Note: the PDK is modified. The flow below ran on ASAP7 with modified .lib files, in which the cells' delays, pin capacitances and power were randomly rescaled. The results are therefore not those of the original ASAP7. The other PDK files (.lef, .gds, wire RC) are unchanged.

### src/rtl/scan_pattern_unloader_if.sv
// scan_pattern_unloader_if: sequencer-side and DUT-scan-side signals of the s27 pattern unloader.
interface scan_pattern_unloader_if #(
    parameter int CHAIN_LEN = 3,
    parameter int SIG_W     = 16
);
    logic                 start;
    logic [CHAIN_LEN-1:0] pattern;
    logic                 sig_clr;
    logic                 SO;
    logic                 PO;
    logic                 SE;
    logic                 SI;
    logic                 busy;
    logic                 done;
    logic [CHAIN_LEN-1:0] response;
    logic                 po_cap;
    logic [SIG_W-1:0]     signature;
    modport slave (
        input  start, pattern, sig_clr, SO, PO,
        output SE, SI, busy, done, response, po_cap, signature
    );
    modport master (
        output start, pattern, sig_clr, SO, PO,
        input  SE, SI, busy, done, response, po_cap, signature
    );
endinterface

### src/rtl/scan_pattern_unloader.sv
// scan_pattern_unloader: shifts a pattern into the s27 chain, captures once, unloads and compacts into a MISR.
module scan_pattern_unloader #(
    parameter int                 CHAIN_LEN = 3,
    parameter int                 SIG_W     = 16,
    parameter logic [SIG_W-1:0]   POLY      = 16'h1021
) (
    input  logic                  CK,
    input  logic                  RST,
    scan_pattern_unloader_if.slave bus
);
    localparam logic [2:0] S_IDLE      = 3'd0;
    localparam logic [2:0] S_SHIFT_IN  = 3'd1;
    localparam logic [2:0] S_CAPTURE   = 3'd2;
    localparam logic [2:0] S_SHIFT_OUT = 3'd3;
    localparam logic [2:0] S_DONE      = 3'd4;
    localparam int CW = $clog2(CHAIN_LEN);
    logic [2:0]           r_state;
    logic [CW-1:0]        r_cnt;
    logic [CHAIN_LEN-1:0] r_pat;
    logic [CHAIN_LEN-1:0] r_resp;
    logic [CHAIN_LEN-1:0] r_response;
    logic                 r_po_cap;
    logic [SIG_W-1:0]     r_sig;
    logic                 w_last;
    logic [SIG_W-1:0]     w_d;
    logic [SIG_W-1:0]     w_next_sig;
    assign w_last     = r_cnt == CW'(CHAIN_LEN - 1);
    assign w_d        = SIG_W'({r_resp, r_po_cap});
    assign w_next_sig = {r_sig[SIG_W-2:0], 1'b0} ^ (r_sig[SIG_W-1] ? POLY : '0) ^ w_d;
    // Outputs decode the registered state only, so SE cannot glitch.
    assign bus.SE        = r_state != S_CAPTURE;
    assign bus.SI        = r_state == S_SHIFT_IN ? r_pat[CHAIN_LEN-1] : 1'b0;
    assign bus.busy      = r_state != S_IDLE;
    assign bus.done      = r_state == S_DONE;
    assign bus.response  = r_response;
    assign bus.po_cap    = r_po_cap;
    assign bus.signature = r_sig;
    always_ff @(posedge CK or posedge RST) begin
        if (RST) begin
            r_state    <= S_IDLE;
            r_cnt      <= '0;
            r_pat      <= '0;
            r_resp     <= '0;
            r_response <= '0;
            r_po_cap   <= 1'b0;
            r_sig      <= '0;
        end else begin
            case (r_state)
                S_IDLE: begin
                    if (bus.start) begin
                        r_pat   <= bus.pattern;
                        r_cnt   <= '0;
                        r_state <= S_SHIFT_IN;
                    end else if (bus.sig_clr) begin
                        r_sig <= '0;
                    end
                end
                S_SHIFT_IN: begin
                    r_pat   <= r_pat << 1;
                    r_cnt   <= w_last ? '0 : r_cnt + 1'b1;
                    r_state <= w_last ? S_CAPTURE : S_SHIFT_IN;
                end
                S_CAPTURE: begin
                    r_po_cap <= bus.PO;
                    r_cnt    <= '0;
                    r_state  <= S_SHIFT_OUT;
                end
                S_SHIFT_OUT: begin
                    r_resp  <= {r_resp[CHAIN_LEN-2:0], bus.SO};
                    r_cnt   <= w_last ? '0 : r_cnt + 1'b1;
                    r_state <= w_last ? S_DONE : S_SHIFT_OUT;
                end
                S_DONE: begin
                    r_response <= r_resp;
                    r_sig      <= w_next_sig;
                    r_state    <= S_IDLE;
                end
                default: r_state <= S_IDLE;
            endcase
        end
    end
endmodule

### src/flat_wrapper.sv
// flat-port wrapper written by rule: the top's interface ports become plain ports
module scan_pattern_unloader_flat 
#(
    parameter int                 CHAIN_LEN = 3,
    parameter int                 SIG_W     = 16,
    parameter logic [SIG_W-1:0]   POLY      = 16'h1021
)
  (CK, RST, bus_start, bus_pattern, bus_sig_clr, bus_SO, bus_PO, bus_SE, bus_SI, bus_busy, bus_done, bus_response, bus_po_cap, bus_signature);
  scan_pattern_unloader_if #(.CHAIN_LEN(CHAIN_LEN), .SIG_W(SIG_W)) bus_i ();
  input  logic CK;
  input  logic RST;
  input wire logic [$bits(bus_i.start)-1:0] bus_start;
  input wire logic [$bits(bus_i.pattern)-1:0] bus_pattern;
  input wire logic [$bits(bus_i.sig_clr)-1:0] bus_sig_clr;
  input wire logic [$bits(bus_i.SO)-1:0] bus_SO;
  input wire logic [$bits(bus_i.PO)-1:0] bus_PO;
  output wire logic [$bits(bus_i.SE)-1:0] bus_SE;
  output wire logic [$bits(bus_i.SI)-1:0] bus_SI;
  output wire logic [$bits(bus_i.busy)-1:0] bus_busy;
  output wire logic [$bits(bus_i.done)-1:0] bus_done;
  output wire logic [$bits(bus_i.response)-1:0] bus_response;
  output wire logic [$bits(bus_i.po_cap)-1:0] bus_po_cap;
  output wire logic [$bits(bus_i.signature)-1:0] bus_signature;
  assign bus_i.start = bus_start;
  assign bus_i.pattern = bus_pattern;
  assign bus_i.sig_clr = bus_sig_clr;
  assign bus_i.SO = bus_SO;
  assign bus_i.PO = bus_PO;
  assign bus_SE = bus_i.SE;
  assign bus_SI = bus_i.SI;
  assign bus_busy = bus_i.busy;
  assign bus_done = bus_i.done;
  assign bus_response = bus_i.response;
  assign bus_po_cap = bus_i.po_cap;
  assign bus_signature = bus_i.signature;
  scan_pattern_unloader #(.CHAIN_LEN(CHAIN_LEN), .SIG_W(SIG_W), .POLY(POLY)) u_core (.CK(CK), .RST(RST), .bus(bus_i));
endmodule
### config.mk
export PLATFORM = asap7
export DESIGN_NAME = scan_pattern_unloader_flat
export DESIGN_NICKNAME = d
export VERILOG_FILES = /design/src/rtl/scan_pattern_unloader_if.sv /design/src/rtl/scan_pattern_unloader.sv /design/src/flat_wrapper.sv
export SDC_FILE = /design/constraint.sdc
export NUM_CORES = 1
export LEC_CHECK = 0
export ABC_AREA = 1
export ABC_CLOCK_PERIOD_IN_PS = 430
export BUFFER_PORTS_ARGS = -buffer_cell BUFx2_ASAP7_75t_R
export CAP_MARGIN = 20
export CORE_MARGIN = 0.5
export CORE_UTILIZATION = 56
export CORNER = TC
export DETAILED_ROUTE_END_ITERATION = 12
export PLACE_DENSITY = 0.91
export SETUP_SLACK_MARGIN = 50.0
export SLEW_MARGIN = 20
export SYNTH_ARGS = -nofsm -noshare
export SYNTH_HDL_FRONTEND = slang
export SYNTH_SLANG_ARGS = --single-unit
export TC_NLDM_LIB_FILES = /design/modified/asap7sc7p5t_AO_RVT_TT_nldm_211120.lib /design/modified/asap7sc7p5t_INVBUF_RVT_TT_nldm_220122.lib /design/modified/asap7sc7p5t_OA_RVT_TT_nldm_211120.lib /design/modified/asap7sc7p5t_SIMPLE_RVT_TT_nldm_211120.lib /design/modified/asap7sc7p5t_SEQ_RVT_TT_nldm_220123.lib
### constraint.sdc
# times in ps, capacitances in fF
create_clock -name CK -period 430 [get_ports CK]
set_clock_uncertainty 20 [all_clocks]
set_input_delay 107.5 -clock CK [delete_from_list [all_inputs] [get_ports CK]]
set_output_delay 107.5 -clock CK [all_outputs]
set_load 10 [all_outputs]
### asap7_excerpts/config.mk
# Excerpt of asap7/config.mk
# The design's config.mk overrides what is set with ?=.
export DONT_USE_CELLS          = *x1p*_ASAP7* *xp*_ASAP7*
export DONT_USE_CELLS          += SDF* ICG*
export IO_PLACER_H             ?= M4
export IO_PLACER_V             ?= M5
export PLACE_DENSITY ?= 0.60
export MIN_ROUTING_LAYER       ?= M2
export MIN_CLK_ROUTING_LAYER   ?= M4
export MAX_ROUTING_LAYER       ?= M7
### asap7_excerpts/tech.lef
# Excerpt of asap7/lef/asap7_tech_1x_201209.lef
LAYER M1
  TYPE ROUTING ;
  DIRECTION VERTICAL ;
  PITCH 0.036 ;
  WIDTH 0.018 ;
END M1
LAYER M2
  TYPE ROUTING ;
  DIRECTION HORIZONTAL ;
  WIDTH 0.018 ;
  PITCH 0.045 0.036 ;
END M2
LAYER M3
  TYPE ROUTING ;
  DIRECTION VERTICAL ;
  PITCH 0.036 ;
  WIDTH 0.018 ;
END M3
LAYER M4
  TYPE ROUTING ;
  DIRECTION HORIZONTAL ;
  PITCH 0.048 ;
  WIDTH 0.024 ;
END M4
LAYER M5
  TYPE ROUTING ;
  DIRECTION VERTICAL ;
  PITCH 0.048 ;
  WIDTH 0.024 ;
END M5
LAYER M6
  TYPE ROUTING ;
  DIRECTION HORIZONTAL ;
  PITCH 0.064 ;
  WIDTH 0.032 ;
END M6
LAYER M7
  TYPE ROUTING ;
  DIRECTION VERTICAL ;
  PITCH 0.064 ;
  WIDTH 0.032 ;
  TYPE ROUTING ;
  DIRECTION VERTICAL ;
END M7
# Excerpt of asap7/lef/asap7sc7p5t_28_R_1x_220121a.lef
SITE asap7sc7p5t
  CLASS CORE ;
  SIZE 0.054 BY 0.270 ;
END asap7sc7p5t
### asap7_excerpts/setRC.tcl
# Excerpt of asap7/setRC.tcl
# kohm/um and fF/um, for estimates until the routed wires are extracted.
set_layer_rc -layer M2 -resistance 4.62311E-02 -capacitance 1.84542E-01
set_layer_rc -layer M3 -resistance 3.63251E-02 -capacitance 1.53955E-01
set_layer_rc -layer M4 -resistance 2.03083E-02 -capacitance 1.89434E-01
set_layer_rc -layer M5 -resistance 1.93005E-02 -capacitance 1.71593E-01
set_layer_rc -layer M6 -resistance 1.18619E-02 -capacitance 1.76146E-01
set_layer_rc -layer M7 -resistance 1.25311E-02 -capacitance 1.47030E-01
set_wire_rc -signal -resistance 3.23151E-02 -capacitance 1.73323E-01
set_wire_rc -clock -resistance 5.13971E-02 -capacitance 1.44549E-01
### asap7_excerpts/modified/cells.lib
/* modified .lib (not the original values) */
/* An excerpt, not the whole library; the values are the modified ones that the flow read. It holds,
   for a selection of cell families, the type with the most instances after synthesis (run 1). Some
   cells of the worst setup path after synthesis (run 1) are included. Delay tables are given for
   some arcs of that path, cut to the rows and columns near its slews and loads. Further tables are
   examples, with their first few index points only. All files have the units and conditions of the
   first. Everything else is left out. */
/* /design/modified/asap7sc7p5t_AO_RVT_TT_nldm_211120.lib (modified) */
library (asap7sc7p5t_AO_RVT_TT_nldm_211120) {
  delay_model : table_lookup;
  capacitive_load_unit (1,ff);
  leakage_power_unit : "1pW";
  time_unit : "1ps";
  voltage_unit : "1V";
  nom_voltage : 0.7;
  lu_table_template (delay_template_7x7_x1) {
    variable_1 : input_net_transition;
    variable_2 : total_output_net_capacitance;
  }
  cell (AO21x1_ASAP7_75t_R) {
    area : 0.08748;
    leakage_power () {
      value : 99.4931;
    }
    pin (Y) {
      direction : output;
      function : "(A1 * A2) + (B)";
      timing () {
        related_pin : "A1";
        timing_sense : positive_unate;
        timing_type : combinational;
        cell_rise (delay_template_7x7_x1) {
          index_1 ("5, 10");
          index_2 ("0.72, 1.44");
          values ( \
            "25.0745, 29.9959", \
            "26.7406, 31.6597" \
          );
        }
      }
    }
    pin (A1) {
      direction : input;
      capacitance : 0.378097;
      rise_capacitance : 0.378097;
      fall_capacitance : 0.372286;
    }
    pin (A2) {
      direction : input;
      capacitance : 0.387614;
      rise_capacitance : 0.387614;
      fall_capacitance : 0.387335;
    }
    pin (B) {
      direction : input;
      capacitance : 0.388101;
      rise_capacitance : 0.383867;
      fall_capacitance : 0.388101;
    }
  }
}
/* /design/modified/asap7sc7p5t_INVBUF_RVT_TT_nldm_220122.lib (modified) */
library (asap7sc7p5t_INVBUF_RVT_TT_nldm_211120) {
  lu_table_template (delay_template_7x7_x1) {
    variable_1 : input_net_transition;
    variable_2 : total_output_net_capacitance;
  }
  power_lut_template (power_template_7x7_x1) {
    variable_1 : input_transition_time;
    variable_2 : total_output_net_capacitance;
  }
  cell (BUFx2_ASAP7_75t_R) {
    area : 0.0729;
    leakage_power () {
      value : 163.711;
    }
    pin (Y) {
      direction : output;
      function : "A";
      timing () {
        related_pin : "A";
        timing_sense : positive_unate;
        timing_type : combinational;
        cell_rise (delay_template_7x7_x1) {
          index_1 ("5, 10");
          index_2 ("1.44, 2.88, 5.76");
          values ( \
            "18.3388, 21.9293, 28.3994", \
            "20.2639, 23.7789, 30.3676" \
          );
        }
      }
    }
    pin (A) {
      direction : input;
      capacitance : 0.539622;
      rise_capacitance : 0.539622;
      fall_capacitance : 0.539572;
    }
  }
  cell (INVx1_ASAP7_75t_R) {
    area : 0.04374;
    leakage_power () {
      value : 46.0429;
    }
    pin (Y) {
      direction : output;
      function : "!A";
      timing () {
        related_pin : "A";
        timing_sense : negative_unate;
        timing_type : combinational;
        cell_fall (delay_template_7x7_x1) {
          index_1 ("20, 40, 80");
          index_2 ("5.76, 11.52");
          values ( \
            "29.9128, 50.1109", \
            "37.8529, 57.9474", \
            "50.9139, 73.4791" \
          );
        }
      }
      internal_power () {
        related_pin : "A";
        rise_power (power_template_7x7_x1) {
          index_1 ("5, 10");
          index_2 ("0.72, 1.44, 2.88");
          values ( \
            "0.170206, 0.17466, 0.177668", \
            "0.162732, 0.166933, 0.16822" \
          );
        }
      }
    }
    pin (A) {
      direction : input;
      capacitance : 0.638526;
      rise_capacitance : 0.638526;
      fall_capacitance : 0.638236;
    }
  }
  cell (INVx3_ASAP7_75t_R) {
    area : 0.0729;
    pin (Y) {
      direction : output;
      function : "!A";
      timing () {
        related_pin : "A";
        timing_sense : negative_unate;
        timing_type : combinational;
        cell_rise (delay_template_7x7_x1) {
          index_1 ("80, 160");
          index_2 ("2.88, 5.76, 11.52");
          values ( \
            "24.9445, 34.0307, 47.6783", \
            "33.6611, 46.4406, 65.3043" \
          );
        }
      }
    }
    pin (A) {
      direction : input;
      capacitance : 1.81987;
      rise_capacitance : 1.81871;
      fall_capacitance : 1.81987;
    }
  }
}
/* /design/modified/asap7sc7p5t_OA_RVT_TT_nldm_211120.lib (modified) */
library (asap7sc7p5t_OA_RVT_TT_nldm_211120) {
  lu_table_template (delay_template_7x7_x1) {
    variable_1 : input_net_transition;
    variable_2 : total_output_net_capacitance;
  }
  cell (OAI21x1_ASAP7_75t_R) {
    area : 0.11664;
    leakage_power () {
      value : 163.899;
    }
    pin (Y) {
      direction : output;
      function : "(!A1 * !A2) + (!B)";
      timing () {
        related_pin : "A1";
        timing_sense : negative_unate;
        timing_type : combinational;
        cell_rise (delay_template_7x7_x1) {
          index_1 ("5, 10");
          index_2 ("0.72, 1.44, 2.88");
          values ( \
            "15.0841, 19.2448, 27.5023", \
            "17.299, 21.5014, 29.811" \
          );
        }
      }
    }
    pin (A1) {
      direction : input;
      capacitance : 0.88992;
      rise_capacitance : 0.88992;
      fall_capacitance : 0.87764;
    }
    pin (A2) {
      direction : input;
      capacitance : 0.761998;
      rise_capacitance : 0.761998;
      fall_capacitance : 0.761938;
    }
    pin (B) {
      direction : input;
      capacitance : 1.00055;
      rise_capacitance : 0.99884;
      fall_capacitance : 1.00055;
    }
  }
}
/* /design/modified/asap7sc7p5t_SIMPLE_RVT_TT_nldm_211120.lib (modified) */
library (asap7sc7p5t_SIMPLE_RVT_TT_nldm_211120) {
  lu_table_template (delay_template_7x7_x1) {
    variable_1 : input_net_transition;
    variable_2 : total_output_net_capacitance;
  }
  power_lut_template (power_template_7x7_x1) {
    variable_1 : input_transition_time;
    variable_2 : total_output_net_capacitance;
  }
  cell (AND3x1_ASAP7_75t_R) {
    area : 0.08748;
    leakage_power () {
      value : 129.98;
    }
    pin (Y) {
      direction : output;
      function : "(A * B * C)";
      timing () {
        related_pin : "A";
        timing_sense : positive_unate;
        timing_type : combinational;
        cell_rise (delay_template_7x7_x1) {
          index_1 ("40, 80");
          index_2 ("1.44, 2.88");
          values ( \
            "59.1078, 70.2243", \
            "70.3222, 81.5298" \
          );
        }
      }
    }
    pin (A) {
      direction : input;
      capacitance : 0.442316;
      rise_capacitance : 0.441827;
      fall_capacitance : 0.442316;
    }
    pin (B) {
      direction : input;
      capacitance : 0.414761;
      rise_capacitance : 0.414761;
      fall_capacitance : 0.405826;
    }
    pin (C) {
      direction : input;
      capacitance : 0.414217;
      rise_capacitance : 0.414217;
      fall_capacitance : 0.404458;
    }
  }
  cell (NAND2x1_ASAP7_75t_R) {
    area : 0.08748;
    leakage_power () {
      value : 121.343;
    }
    pin (Y) {
      direction : output;
      function : "(!A) + (!B)";
      timing () {
        related_pin : "A";
        timing_sense : negative_unate;
        timing_type : combinational;
        cell_rise (delay_template_7x7_x1) {
          index_1 ("5, 10");
          index_2 ("0.72, 1.44");
          values ( \
            "18.1599, 23.3473", \
            "21.1619, 26.5195" \
          );
        }
      }
    }
    pin (A) {
      direction : input;
      capacitance : 0.712932;
      rise_capacitance : 0.712932;
      fall_capacitance : 0.686859;
    }
    pin (B) {
      direction : input;
      capacitance : 0.713038;
      rise_capacitance : 0.711967;
      fall_capacitance : 0.713038;
    }
  }
  cell (NOR2x1_ASAP7_75t_R) {
    area : 0.08748;
    leakage_power () {
      value : 61.5471;
    }
    pin (Y) {
      direction : output;
      function : "(!A * !B)";
      timing () {
        related_pin : "A";
        timing_sense : negative_unate;
        timing_type : combinational;
        cell_rise (delay_template_7x7_x1) {
          index_1 ("5, 10");
          index_2 ("0.72, 1.44");
          values ( \
            "9.4011, 12.243", \
            "10.9242, 13.7885" \
          );
        }
      }
      internal_power () {
        related_pin : "B";
        rise_power (power_template_7x7_x1) {
          index_1 ("5, 10");
          index_2 ("0.72, 1.44");
          values ( \
            "0.255451, 0.260457", \
            "0.247352, 0.255055" \
          );
        }
      }
    }
    pin (A) {
      direction : input;
      capacitance : 0.911238;
      rise_capacitance : 0.877006;
      fall_capacitance : 0.911238;
    }
    pin (B) {
      direction : input;
      capacitance : 0.925634;
      rise_capacitance : 0.925634;
      fall_capacitance : 0.923386;
    }
  }
  cell (TIEHIx1_ASAP7_75t_R) {
    area : 0.04374;
    leakage_power () {
      value : 0.84176;
    }
    pin (H) {
      direction : output;
      function : "1";
    }
  }
  cell (XOR2x2_ASAP7_75t_R) {
    area : 0.16038;
    leakage_power () {
      value : 191.436;
    }
    pin (Y) {
      direction : output;
      function : "(A * !B) + (!A * B)";
      timing () {
        related_pin : "A";
        timing_sense : positive_unate;
        timing_type : combinational;
        when : "!B";
        cell_rise (delay_template_7x7_x1) {
          index_1 ("5, 10");
          index_2 ("1.44, 2.88, 5.76");
          values ( \
            "39.4194, 46.1048, 57.5624", \
            "41.4837, 48.1645, 59.6219" \
          );
        }
      }
    }
    pin (A) {
      direction : input;
      capacitance : 0.865587;
      rise_capacitance : 0.788798;
      fall_capacitance : 0.865587;
    }
    pin (B) {
      direction : input;
      capacitance : 0.913709;
      rise_capacitance : 0.913709;
      fall_capacitance : 0.906477;
    }
  }
}
/* /design/modified/asap7sc7p5t_SEQ_RVT_TT_nldm_220123.lib (modified) */
library (asap7sc7p5t_SEQ_RVT_TT_nldm_220123) {
  lu_table_template (delay_template_7x7) {
    variable_1 : input_net_transition;
    variable_2 : total_output_net_capacitance;
  }
  power_lut_template (passive_power_template_7x1) {
    variable_1 : input_transition_time;
  }
  cell (DFFASRHQNx1_ASAP7_75t_R) {
    area : 0.37908;
    leakage_power () {
      value : 291.441;
    }
    pin (QN) {
      direction : output;
      function : "IQN";
      timing () {
        related_pin : "CLK";
        timing_sense : non_unate;
        timing_type : rising_edge;
        cell_fall (delay_template_7x7) {
          index_1 ("5, 10");
          index_2 ("5.76, 11.52");
          values ( \
            "141.129, 178.955", \
            "144.155, 181.989" \
          );
        }
      }
    }
    pin (CLK) {
      direction : input;
      capacitance : 0.449012;
      rise_capacitance : 0.449012;
      fall_capacitance : 0.447263;
      internal_power () {
        when : "(!D * !RESETN * !SETN * !QN)";
        rise_power (passive_power_template_7x1) {
          index_1 ("5, 10");
          values ( \
            "0.461934, 0.456907" \
          );
        }
      }
    }
    pin (D) {
      direction : input;
      capacitance : 0.544829;
      rise_capacitance : 0.544829;
      fall_capacitance : 0.541992;
    }
    pin (RESETN) {
      direction : input;
      capacitance : 0.717596;
      rise_capacitance : 0.717596;
      fall_capacitance : 0.715204;
    }
    pin (SETN) {
      direction : input;
      capacitance : 1.04707;
      rise_capacitance : 1.04492;
      fall_capacitance : 1.04707;
    }
    ff (IQN,IQNN) {
      clear : "!SETN";
      clocked_on : "CLK";
      next_state : "!D";
      preset : "!RESETN";
    }
  }
}
(results with the modified .lib)
# Yosys cells after proc, flatten, opt, wreduce, memory -nomap -nowiden
# Index checks and enable logic that the tools add are counted.
dict set report classes {
  n_addsub 1
  multipliers 0
  div_mod_pow 0
  order_cmp 0
  eq_ne 9
  n_shift 0
  n_mux 14
  bitwise_logic 2
  reduce_logical 9
}
# operator n
set op_table {}
lappend op_table {{16-bit two-way mux} 2}
lappend op_table {{16-bit case mux with 2 select lines} 1}
lappend op_table {{16-bit XOR} 1}
lappend op_table {{16-bit by 4-bit XOR with 16-bit output} 1}
lappend op_table {{13-bit two-way mux} 1}
lappend op_table {{3-bit case mux with 4 select lines} 1}
lappend op_table {{3-bit two-way mux} 3}
lappend op_table {{3-bit by 2-bit == test with 1-bit output, second input constant} 2}
lappend op_table {{2-bit two-way mux} 3}
lappend op_table {{2-bit inequality test, second input constant} 3}
lappend op_table {{2-bit case mux with 3 select lines} 1}
lappend op_table {{3-bit case mux with 2 select lines} 1}
lappend op_table {{3-bit nonzero test} 2}
lappend op_table {{2-bit AND reduction} 2}
lappend op_table {{2-bit nonzero test} 2}
lappend op_table {{3-bit by 1-bit == test with 1-bit output, second input constant} 1}
lappend op_table {{3-bit == test, second input constant} 1}
lappend op_table {{3-bit logical NOT} 1}
lappend op_table {{3-bit by 2-bit inequality test with 1-bit output, second input constant} 1}
lappend op_table {{3-bit AND reduction} 1}
lappend op_table {{2-bit by 1-bit adder with 2-bit output, second input constant} 1}
lappend op_table {{2-bit == test, second input constant} 1}
lappend op_table {{2-bit OR reduction} 1}
lappend op_table {{1-bit two-way mux} 1}
dict set report totals {
  regBits 31
  latch_bits 0
  ramBits 0
  rom_bits 0
  in_bits 9
  output_inout_bits 24
  elab_cells 42
  mem_count 0
}

# Longest topological paths before layout
# Gate-level depths: netlist (run 1).
dict set report depth {
  ltp_word 4
  depth_mapped 8
  ltp_nobuf 8
}

# Least setup slack after synthesis (run 1)
# OpenSTA, ideal clock, no wires.
dict set report synth_path {
  path_kind {flip-flop to output port}
  startpoint {register u_core.r_state[1]}
  endpoint {output bus_SE}
  arrival_time_ps 301.8
  required_time_ps 302.5
  path_slack_ps 0.7
  stages_incl_launch_ff 4
  path_buffers 0
  cell_sequence {DFFASRHQNx1 INVx3 AND3x1 INVx1}
}
dict set report synth_via {
  elab_chain_cells 1
}
# item line_no
set synth_lines {}
lappend synth_lines {{from (decl)} scan_pattern_unloader.sv:17} ;# logic [2:0] r_state;
lappend synth_lines {{from (signal assigned)} scan_pattern_unloader.sv:61} ;# r_state <= w_last ? S_CAPTURE : S_SHIFT_IN;
lappend synth_lines {{from (signal assigned)} scan_pattern_unloader.sv:71} ;# r_state <= w_last ? S_DONE : S_SHIFT_OUT;
lappend synth_lines {{3-bit by 2-bit inequality test with 1-bit output} scan_pattern_unloader.sv:31} ;# assign bus.SE = r_state != S_CAPTURE;
lappend synth_lines {{to (decl)} flat_wrapper.sv:17} ;# output wire logic [$bits(bus_i.SE)-1:0] bus_SE;
# Every way passes these cells.

# Worst setup path in the final report (run 1)
dict set report layout_path {
  startpoint {register u_core.r_state[0]}
  endpoint {output bus_done}
}
dict set report layout_via {
  elab_chain_cells 1
}
# item line_no
set layout_lines {}
lappend layout_lines {{3-bit == test} scan_pattern_unloader.sv:34} ;# assign bus.done = r_state == S_DONE;
lappend layout_lines {{to (decl)} flat_wrapper.sv:20} ;# output wire logic [$bits(bus_i.done)-1:0] bus_done;
# Every way passes these cells.

# The excerpt's cells in the synthesized netlist (run 1)
# cell n area_um2
set synth_cell_usage {}
lappend synth_cell_usage {INVx1 51 2.231}
lappend synth_cell_usage {NOR2x1 43 3.762}
lappend synth_cell_usage {DFFASRHQNx1 31 11.751}
lappend synth_cell_usage {OAI21x1 16 1.866}
lappend synth_cell_usage {NAND2x1 7 0.612}
lappend synth_cell_usage {BUFx2 7 0.510}
lappend synth_cell_usage {XOR2x2 6 0.962}
lappend synth_cell_usage {AO21x1 6 0.525}
lappend synth_cell_usage {AND3x1 3 0.262}
lappend synth_cell_usage {INVx3 1 0.073}
lappend synth_cell_usage {TIEHIx1 1 0.044}
lappend synth_cell_usage {{types not in the excerpt (10)} 18 2.245}
lappend synth_cell_usage {total 190 24.844}

# Worst setup path after synthesis (run 1), arc by arc
# OpenSTA, ideal clock, no wires.
dict set report synth_path_start {
  path_kind {flip-flop to output port}
  launch_clk_at_ps 0.0
}
# cell arc edge_in_out input_slew_ps load_cap_fF cell_delay_ps out_arrival_ps
set synth_arcs {}
lappend synth_arcs {DFFASRHQNx1 {CLK -> QN} {rise -> fall} 0.0 6.55 143.3 143.3}
lappend synth_arcs {INVx3 {A -> Y} {fall -> rise} 107.3 5.55 37.5 180.8}
lappend synth_arcs {AND3x1 {A -> Y} {rise -> rise} 44.1 2.22 66.3 247.1}
lappend synth_arcs {INVx1 {A -> Y} {rise -> fall} 45.6 10.00 54.7 301.8}
dict set report synth_path_end {
  arrival_time_ps 301.8
  required_time_ps 302.5
  path_slack_ps 0.7
}

(results with the modified .lib)
==> results of run 1 <==
## layer usage
| metal | vias to the layer above | global-route usage |
|---|---|---|
| M7 | - | 0 |
| M4 | 24 | 0.03235 |
| M2 | 944 | 0.1981 |
| M1 | 707 | - |
| M6 | 0 | 0 |
| M5 | 0 | 0.04535 |
| M3 | 117 | 0.2274 |
## area by class of cell
type | count | area, sq um | share of cell area
clock inverter | 1 | 0.05832 | 0.001686
tap | 48 | 1.400 | 0.04047
sequential | 31 | 11.75 | 0.3398
tie | 31 | 1.356 | 0.03921
multi-input combinational | 94 | 10.67 | 0.3086
inverter | 55 | 2.770 | 0.08010
timing repair buffer | 70 | 6.065 | 0.1754
clock buffer | 7 | 0.5103 | 0.01476
## per-stage QoR
step                      setup TNS [ps]    util  instance area, sq um  cells  hold WS [ps]
after floorplan                        0       -                 27.25    220         82.37
after global placement                 0  0.7131                 30.44    295         87.39
after detailed placement               0  0.7131                 30.44    295         90.66
after CTS                              0  0.7801                 33.30    325         35.51
after global routing              -21.59  0.8101                 34.58    337         34.81
final                                  0  0.8101                 34.58    337         33.06
## logic make-up (layout without fill, tap and decap cells)
logic type / Yosys count / after routing / share of synthesized area
other cells: 1 / 31 / 0.001761
buf+inv: 64 / 133 / 0.1309
simple gates: 58 / 58 / 0.2177
compound gates: 30 / 30 / 0.1379
flops: 31 / 31 / 0.4730
xor+xnor: 6 / 6 / 0.03873
## path summary, 6_finish.rpt
check,startpoint,end,slack (ps),cells past startpoint
max in group asynchronous,RST,u_core.r_resp[1]$_DFFE_PP0P_,246,3
min in group CK,bus_PO,u_core.bus.po_cap$_DFFE_PP0P_,40,3
max,u_core.r_state[0]$_DFFE_PP0P_,bus_done,4,5
max reg2reg,u_core.r_state[0]$_DFFE_PP0P_,u_core.bus.response[2]$_DFFE_PP0P_,60,8
min,RST,u_core.bus.signature[8]$_DFFE_PP0P_,33,2
min reg2reg,u_core.r_pat[0]$_DFFE_PP0P_,u_core.r_pat[0]$_DFFE_PP0P_,89,3
## registers in the layout (all words and copies together), names as in the netlist
signal                count
u_core.bus.po_cap         1
u_core.bus.response       3
u_core.bus.signature     16
u_core.r_cnt              2
u_core.r_pat              3
u_core.r_resp             3
u_core.r_state            3
## power groups by stage
stage	Combinational [uW]	Clock, uW	Sequential (uW)
2_1_floorplan	278	0	275
3_3_place_gp	325	0	274
3_5_place_dp	327	0	275
4_1_cts	398	52.1	256
5_1_grt	444	55.5	256
6_report	433	52.3	254
## synthesized netlist by cell type, drive strengths merged
| library cell | number |
|---|---|
| NAND2 | 8 |
| NOR3 | 3 |
| AOI21 | 5 |
| OA21 | 1 |
| AOI211 | 2 |
| TIEHI | 1 |
| INV | 55 |
| XOR2 | 6 |
| OAI21 | 16 |
| BUF | 9 |
| NOR2 | 44 |
| AO21 | 6 |
| DFFASRHQN | 31 |
| AND3 | 3 |
## repair_timing
item,CTS,global route
resized for setup,14,6
setup buffers,22,12
setup endpoints to repair,16,9
pin swaps,3,4
cloned,0,0
==> flow_metrics.tcl, run 1 <==
set metrics [dict create \
    power.net_switching_uw 285.1 \
    path_clk_slew_ps 31 \
    global_route.overflow_total 0 \
    clockRootBuffer "BUFx2_ASAP7_75t_R" \
    worst_path_dominant_cell_family "flip-flops" \
    synthTopCellsByArea "DFFASRHQNx1_ASAP7_75t_R, NOR2x1_ASAP7_75t_R, INVx1_ASAP7_75t_R, OAI21x1_ASAP7_75t_R, XOR2x2_ASAP7_75t_R" \
    layout-drive-gt1-share 0.4083 \
    grt_util_all_layers 0.1037 \
    start_util 0.5820 \
    switching_share 0.3856 \
    setup_viol_count_final 0 \
    route.detailed.drc 0 \
    timing.hold.worst.class "primary input to asynchronous set/reset pin" \
    synth_cell_types 21 \
    p_int_uw 454.2 \
    crit_arrival_ps 298 \
    power.sequential.fraction 0.344 \
    total_number_of_vias 1792 \
    wl_m3_microns 255 \
    m2_length_microns 144 \
    ant_nets 0 \
    critical_path.n_buffers_inverters 3 \
    clkPwrFrac 0.071 \
    cpPeakStageDelay_ps 106 \
    core_area_sq_um 42.69 \
    final_period_minus_worst_setup_slack_ps 425.5 \
    cp.required_ps 303 \
    fp.dieW_microns 7.660 \
    area_share_of_the_largest_cell_type_after_synthesis 0.4730 \
    grt_pass1_vias 1722 \
    areaGrowthSynthToFinish_pct 39.20 \
    cts_hold_buffers 0 \
    cp_common_cell "BUFx6f_ASAP7_75t_R" \
    ys_warn_count 1 \
    outcome "finished clean" \
    synth.cell_area_sq_um 24.84 \
    clk-insertion-delay-late_ps 55 \
    critPathMaxFanout 7 \
    nets 297 \
    setup_slack_ps 4.452 \
    peakVddDrop_mv 3.742 \
    cts-root-to-sink-buffers 2 \
    ios 33 \
    ys_ff_latch 31 \
    drv.max_cap_violation_count 0 \
    final_min_period_over_clock_period 0.9896 \
    preCtsSetupSlack_ps 36.55 \
    most_frequent_cells_in_the_layout "INVx1_ASAP7_75t_R, BUFx3_ASAP7_75t_R, BUFx2_ASAP7_75t_R" \
    max_transition_margin 0.5142 \
    critPathKind "flop to output port" \
    hpwlAfterDp_microns 295.2 \
    die_height_microns 7.660 \
    p_leak_uw 0.02880 \
    p_total_uw 739.4 \
    filler_cell_count 175 \
    grt_setup_unrepaired "true" \
    cp-start-kind "flop" \
    gp_routability_congestion 0.4846 \
    worst_path_max_delay_cell "DFFASRHQNx1_ASAP7_75t_R" \
    synth_largest_area_cell "DFFASRHQNx1_ASAP7_75t_R" \
    placement_rows 24 \
    cts.sink_count 31 \
    mostFrequentLayoutCell "INVx1_ASAP7_75t_R" \
    worstMarginPinSlew_ps 155.4 \
    first_pass_grt_wire_length_microns 743 \
    path_cells "BUFx3, NAND2x2, BUFx6f, NOR2x2, BUFx6f" \
    max_clock_freq_mhz 2350 \
    route.top_layer_used "M5" \
    design.die.area_sq_um 58.68 \
    cts_bufs_inserted 5 \
    wirelength_microns 464 \
    h_tree_lvls 2 \
    io_buffer_count 32 \
    post_dr_wirelength_cell_microns 1.377 \
    hold_violation_total_from_the_final_report 0 \
    post_synth_inst_count 190 \
    vias_per_cell 5.318 \
    first_iter_violations 22 \
    postSynthAreaPerCell_sq_um 0.1308 \
    detailroute.wirelength.m4_microns 44 \
    synth-seq-area-share 0.4730 \
    dr.pass1.iters 2 \
    n_diodes 0 \
    largest_net_degree_at_the_start_of_global_routing 18 \
    crit_path_end_kind "output port" \
    power.combinational.fraction 0.585 \
    drv_slew 0 \
    cts_tree "done" \
    pwr_density_cell_mw_per_mm2 21380 \
]
(Power assumes the default switching activity.)
==> run 2: changes to the inputs <==
--- a/config.mk
+++ b/config.mk
@@ -5,15 +5,15 @@
 export SDC_FILE = /design/constraint.sdc
 export NUM_CORES = 1
 export LEC_CHECK = 0
-export ABC_AREA = 1
+export ABC_AREA = 0
 export ABC_CLOCK_PERIOD_IN_PS = 430
 export BUFFER_PORTS_ARGS = -buffer_cell BUFx2_ASAP7_75t_R
 export CAP_MARGIN = 20
 export CORE_MARGIN = 0.5
-export CORE_UTILIZATION = 56
+export CORE_UTILIZATION = 55
 export CORNER = TC
 export DETAILED_ROUTE_END_ITERATION = 12
-export PLACE_DENSITY = 0.91
+export PLACE_DENSITY = 0.9
 export SETUP_SLACK_MARGIN = 50.0
 export SLEW_MARGIN = 20
 export SYNTH_ARGS = -nofsm -noshare
(results with the modified .lib)
==> flow_metrics.tcl, run 2 <==
set metrics [dict create \
    max_transition_margin 0.6869 \
    p_leak_uw 0.02641 \
    ys_ff_latch 31 \
    post-synth-top-count-cell "DFFASRHQNx1_ASAP7_75t_R" \
    start_util 0.5697 \
    ios 33 \
    synth-seq-area-share 0.5258 \
    worst_path_dominant_cell_family "flip-flops" \
    hold_violation_total_from_the_final_report 0 \
    dr.pass1.iters 3 \
    synth.cell_area_sq_um 22.35 \
    worst_r2r_path_depth 7 \
    critPathMaxFanout 5 \
    clk-insertion-delay-late_ps 53 \
    n_diodes 0 \
    grt_pass1_vias 1404 \
    core_area_sq_um 39.23 \
    vias_per_cell 5.539 \
    drv.max_cap_violation_count 0 \
    areaGrowthSynthToFinish_pct 37.05 \
    largest_register_ff_count 16 \
    outcome "finished clean" \
    post_dr_wirelength_cell_microns 1.356 \
    cts-root-to-sink-buffers 2 \
    grt_util_all_layers 0.09364 \
    layout-drive-gt1-share 0.4244 \
    preCtsSetupSlack_ps 55.15 \
    synthTopCellsByArea "DFFASRHQNx1_ASAP7_75t_R, OAI22x1_ASAP7_75t_R, INVx1_ASAP7_75t_R, XNOR2x2_ASAP7_75t_R, NAND2x1_ASAP7_75t_R" \
    timing.hold.worst.class "primary input to asynchronous set/reset pin" \
    setup_viol_count_final 0 \
    first_pass_grt_wire_length_microns 612 \
    cpPeakStageDelay_ps 115 \
    path_clk_slew_ps 30 \
    filler_cell_count 202 \
    nets 246 \
    postSynth.asyncResetShare 1.000 \
    cts.sink_count 31 \
    route.detailed.drc 0 \
    io_buffer_count 32 \
    h_tree_lvls 2 \
    worst_path_max_delay_cell "DFFASRHQNx1_ASAP7_75t_R" \
    synth_largest_area_cell "DFFASRHQNx1_ASAP7_75t_R" \
    peakVddDrop_mv 7.942 \
    post_synth_inst_count 142 \
    design.die.area_sq_um 54.38 \
    hpwlAfterDp_microns 266.2 \
    placement_rows 23 \
    setup_slack_ps 11.76 \
    gp_routability_congestion 0.4907 \
    mostFrequentLayoutCell "BUFx3_ASAP7_75t_R" \
    critical_path.n_buffers_inverters 3 \
    ys_warn_count 1 \
    clockRootBuffer "BUFx2_ASAP7_75t_R" \
    setup_tns_after_final_layout_ps 0 \
    setup_slack_of_the_worst_register_to_register_path_ps 59 \
    grt_setup_unrepaired "true" \
    crit_arrival_ps 291 \
    cts_tree "done" \
    critPathKind "flop to output port" \
    cp.required_ps 303 \
    ant_nets 0 \
    first_iter_violations 48 \
    max_clock_freq_mhz 2391 \
    largest_net_degree_at_the_start_of_global_routing 32 \
    final_min_period_over_clock_period 0.9727 \
    cts_hold_buffers 0 \
    postSynthAreaPerCell_sq_um 0.1574 \
    synthTopCellsByCount "DFFASRHQNx1_ASAP7_75t_R, INVx1_ASAP7_75t_R, OAI22x1_ASAP7_75t_R" \
    synth_top_flop_cell "DFFASRHQNx1_ASAP7_75t_R" \
    worstMarginPinSlew_ps 100.2 \
    drv_slew 0 \
    path_cells "BUFx3, INVx4, OR3x1, NOR2x1, BUFx6f" \
    crit_path_end_kind "output port" \
    total_number_of_vias 1573 \
    die_height_microns 7.374 \
    wirelength_microns 385 \
    global_route.overflow_total 0 \
    synth_cell_types 26 \
    rr_startpoint "u_core.r_state[2]$_DFFE_PP0P_" \
    p_total_uw 707.1 \
    cts_bufs_inserted 5 \
    pwr_density_cell_mw_per_mm2 23080 \
    final_period_minus_worst_setup_slack_ps 418.2 \
    most_frequent_cells_in_the_layout "BUFx3_ASAP7_75t_R, BUFx2_ASAP7_75t_R, DFFASRHQNx1_ASAP7_75t_R, TIEHIx1_ASAP7_75t_R, INVx1_ASAP7_75t_R" \
    rr_endpoint "u_core.bus.signature[6]$_DFFE_PP0P_" \
    fp.dieW_microns 7.374 \
    final.hold.worst_slack_ps 34.35 \
    cp-start-kind "flop" \
    area_share_of_the_largest_cell_type_after_synthesis 0.5258 \
]
[run 2: area by class of cell]
class	count	area (sq um)	area share
Timing Repair Buffer	68	5.919	0.1932
Sequential cell	31	11.75	0.3836
Inverter	31	1.473	0.04807
Tie cell	31	1.356	0.04426
Tap cell	46	1.341	0.04379
Clock buffer	8	0.7873	0.02570
Multi-Input combinational cell	69	8.004	0.2613
[run 2: worst max path at each step]
stage | from | to | slack (ps) | depth (start not counted)
final | u_core.r_state[2]$_DFFE_PP0P_ | bus_SI | 12 | 5
after global routing | u_core.r_state[1]$_DFFE_PP0P_ | bus_SI | -2 | 5
after CTS | u_core.r_state[2]$_DFFE_PP0P_ | bus_busy | 11 | 4
after detailed placement | u_core.r_state[0]$_DFFE_PP0P_ | bus_SE | 55 | 4
after global placement | u_core.r_state[1]$_DFFE_PP0P_ | bus_SI | 60 | 5
after floorplan | u_core.r_state[0]$_DFFE_PP0P_ | bus_SI | 60 | 3
[run 2: power breakdown]
group          switching (uW)  internal, uW  total, uW
registers                28.2           225        253
clock network            27.1          42.2       69.2
logic                     188           196        384
[run 2: cells by family (layout without fill, tap and decap cells)]
| logic type | Yosys count | after routing | share of synthesized area |
|---|---|---|---|
| flip-flops | 31 | 31 | 0.5258 |
| AO/OA/AOI/OAI | 34 | 34 | 0.1937 |
| other | 1 | 31 | 0.001957 |
| XOR/XNOR | 7 | 7 | 0.05088 |
| AND/OR/NAND/NOR | 28 | 28 | 0.1109 |
| buffers and inverters | 41 | 107 | 0.1168 |
[run 2: worst min-delay path: stages]
cell and delay [ps]:
BUFx2_ASAP7_75t_R 16, INVx1_ASAP7_75t_R 7, BUFx3_ASAP7_75t_R 44
[run 2: metrics by stage]
step	utilization	area [sq um]	instances
CTS	0.7343	28.81	264
global route	0.7808	30.63	284
global placement	0.6804	26.70	246
floorplan	-	23.66	172
detailed placement	0.6804	26.70	246
finish	0.7808	30.63	284
[run 2: timing repair]
item                       in CTS  in global routing
setup buffers                  10                 20
resized for setup              14                  3
setup endpoints to repair       5                 21
pin swaps                       5                  3
[run 2: per-layer routing]
| metal | part of all wire | vias up | global-route usage | routed length [microns] |
|---|---|---|---|---|
| M7 | 0 | - | 0 | 0 |
| M6 | 0 | 0 | 0 | 0 |
| M5 | 0.034 | 0 | 0.03336 | 13 |
| M4 | 0.088 | 22 | 0.03309 | 34 |
| M3 | 0.54 | 95 | 0.2066 | 209 |
| M2 | 0.33 | 845 | 0.1840 | 127 |
| M1 | - | 611 | - | - |
==> run 3: changes to the inputs <==
--- a/config.mk
+++ b/config.mk
@@ -12,6 +12,7 @@
 export CORE_MARGIN = 0.5
 export CORE_UTILIZATION = 55
 export CORNER = TC
+export CTS_BUF_LIST = BUFx8_ASAP7_75t_R BUFx16f_ASAP7_75t_R
 export DETAILED_ROUTE_END_ITERATION = 12
 export PLACE_DENSITY = 0.9
 export SETUP_SLACK_MARGIN = 50.0
(results with the modified .lib)
==> flow_metrics.tcl, run 3 (synthesis gave the netlist of run 2 again) <==
set metrics [dict create \
    outcome "finished clean" \
    setup_tns_after_final_layout_ps 0 \
    placedInstanceArea_sq_um 26.70 \
    footprint_of_the_multi_input_gates_sq_um 8.004 \
    grt_setup_unrepaired "true" \
    cp-start-kind "flop" \
    core_area_sq_um 39.23 \
    design.die.area_sq_um 54.38 \
    critical_path.endpoint "bus_SI" \
    cts-root-to-sink-buffers 2 \
    nets 228 \
    final_period_minus_worst_setup_slack_ps 406.9 \
    worstMarginPinSlew_ps 94.96 \
    layout-drive-gt1-share 0.3727 \
    rr_endpoint "u_core.bus.signature[6]$_DFFE_PP0P_" \
    grt_pass1_vias 1415 \
    ios 33 \
    vias_per_cell 5.665 \
    critPathKind "flop to output port" \
    filler_cell_count 204 \
    first_iter_violations 45 \
    grt_util_all_layers 0.09654 \
    clockRootBuffer "BUFx8_ASAP7_75t_R" \
    cts_hold_buffers 0 \
    sequential_cell_area_sq_um 11.75 \
    clk-insertion-delay-late_ps 50 \
    max_transition_margin 0.7033 \
    total_number_of_vias 1507 \
    cts.sink_count 31 \
    global_route.overflow_total 0 \
    setup_slack_of_the_worst_register_to_register_path_ps 61 \
    wirelength_microns 375 \
    drv_slew 0 \
    final_min_period_over_clock_period 0.9463 \
    first_pass_grt_wire_length_microns 616 \
    finalInstanceArea_sq_um 29.54 \
    fin_cells 266 \
    h_tree_lvls 2 \
    max_clock_freq_mhz 2458 \
    n_diodes 0 \
    ant_nets 0 \
    fp.dieW_microns 7.374 \
    drv.max_cap_violation_count 0 \
    setup_viol_count_final 0 \
    setup_slack_ps 23.10 \
    hpwlAfterDp_microns 266.2 \
    critical_path_source "u_core.r_state[1]$_DFFE_PP0P_" \
    timing.hold.worst.class "primary input to asynchronous set/reset pin" \
    path_clk_slew_ps 14 \
    start_util 0.5697 \
    cts_bufs_inserted 5 \
    critPathMaxFanout 4 \
    peakVddDrop_mv 8.418 \
    gp_routability_congestion 0.4907 \
    worst_r2r_path_depth 7 \
    dr.pass1.iters 2 \
    post_dr_wirelength_cell_microns 1.410 \
    hold_violation_total_from_the_final_report 0 \
    crit_path_end_kind "output port" \
    most_frequent_cells_in_the_layout "DFFASRHQNx1_ASAP7_75t_R, TIEHIx1_ASAP7_75t_R, INVx1_ASAP7_75t_R" \
    dp.cells 246 \
    crit_arrival_ps 279 \
    die_height_microns 7.374 \
    areaGrowthSynthToFinish_pct 32.16 \
    p_leak_uw 0.02417 \
    cp.required_ps 303 \
    post-route-util 0.7529 \
    io_buffer_count 32 \
    placement_rows 23 \
    preCtsSetupSlack_ps 55.15 \
    largest_register_ff_count 16 \
    pwr_density_cell_mw_per_mm2 23770 \
    route.detailed.drc 0 \
    largest_net_degree_at_the_start_of_global_routing 32 \
    cts_tree "done" \
    rr_startpoint "u_core.r_state[2]$_DFFE_PP0P_" \
]
[run 3: how the worst min path moves through the flow]
| stage | start | endpoint | slack, ps |
|---|---|---|---|
| after floorplan | u_core.r_cnt[1]$_DFFE_PP0P_ | u_core.r_cnt[1]$_DFFE_PP0P_ | 78 |
| after global placement | u_core.r_cnt[1]$_DFFE_PP0P_ | u_core.r_cnt[1]$_DFFE_PP0P_ | 84 |
| after detailed placement | u_core.r_pat[2]$_DFFE_PP0P_ | u_core.r_pat[2]$_DFFE_PP0P_ | 83 |
| after CTS | RST | u_core.r_pat[2]$_DFFE_PP0P_ | 51 |
| after global routing | RST | u_core.r_state[1]$_DFFE_PP0P_ | 48 |
| final | RST | u_core.r_state[1]$_DFFE_PP0P_ | 49 |
[run 3: critical path, cell delays in order, from the launching register on]
cell	delay, ps
DFFASRHQNx1_ASAP7_75t_R	104
BUFx3_ASAP7_75t_R	33
INVx3_ASAP7_75t_R	11
OR3x1_ASAP7_75t_R	38
NOR2x1_ASAP7_75t_R	15
BUFx6f_ASAP7_75t_R	27
[run 3: cell type report]
| class | count | area share |
|---|---|---|
| well taps | 46 | 0.04541 |
| clock inverters | 1 | 0.001481 |
| tie cells | 31 | 0.04590 |
| repair buffers | 50 | 0.1471 |
| flip-flops and latches | 31 | 0.3978 |
| multi-input cells | 69 | 0.2710 |
| inverters | 31 | 0.04985 |
| clock buffers | 7 | 0.04146 |
[run 3: routing by layer]
metal / wire, microns / part of all wire / GRT usage
M2: 117 / 0.31 / 0.1817
M3: 209 / 0.56 / 0.2148
M4: 33 / 0.088 / 0.03793
M5: 14 / 0.037 / 0.03678
M6: 0 / 0 / 0
M7: 0 / 0 / 0
[run 3: metrics by stage]
stage / total power, uW / hold slack (ps)
global placement: 565.1 / 83.52
global route: 717.2 / 48.17
CTS: 698.0 / 50.56
detailed placement: 569.3 / 83.43
finish: 702.2 / 48.65
floorplan: 517.6 / 78.42
[run 3: power by group]
part / leakage (uW) / switching, uW / internal, uW / total, uW
clock: 0.00203 / 29.2 / 79.0 / 108
sequential: 0.00508 / 34.6 / 227 / 262
combinational: 0.0171 / 175 / 158 / 332
[run 3: what timing repair did]
item / 4_1_cts / 5_1_grt
pin swaps: 5 / 3
endpoints found under the setup margin: 5 / 11
setup buffers: 10 / 2
resized for setup: 14 / 3
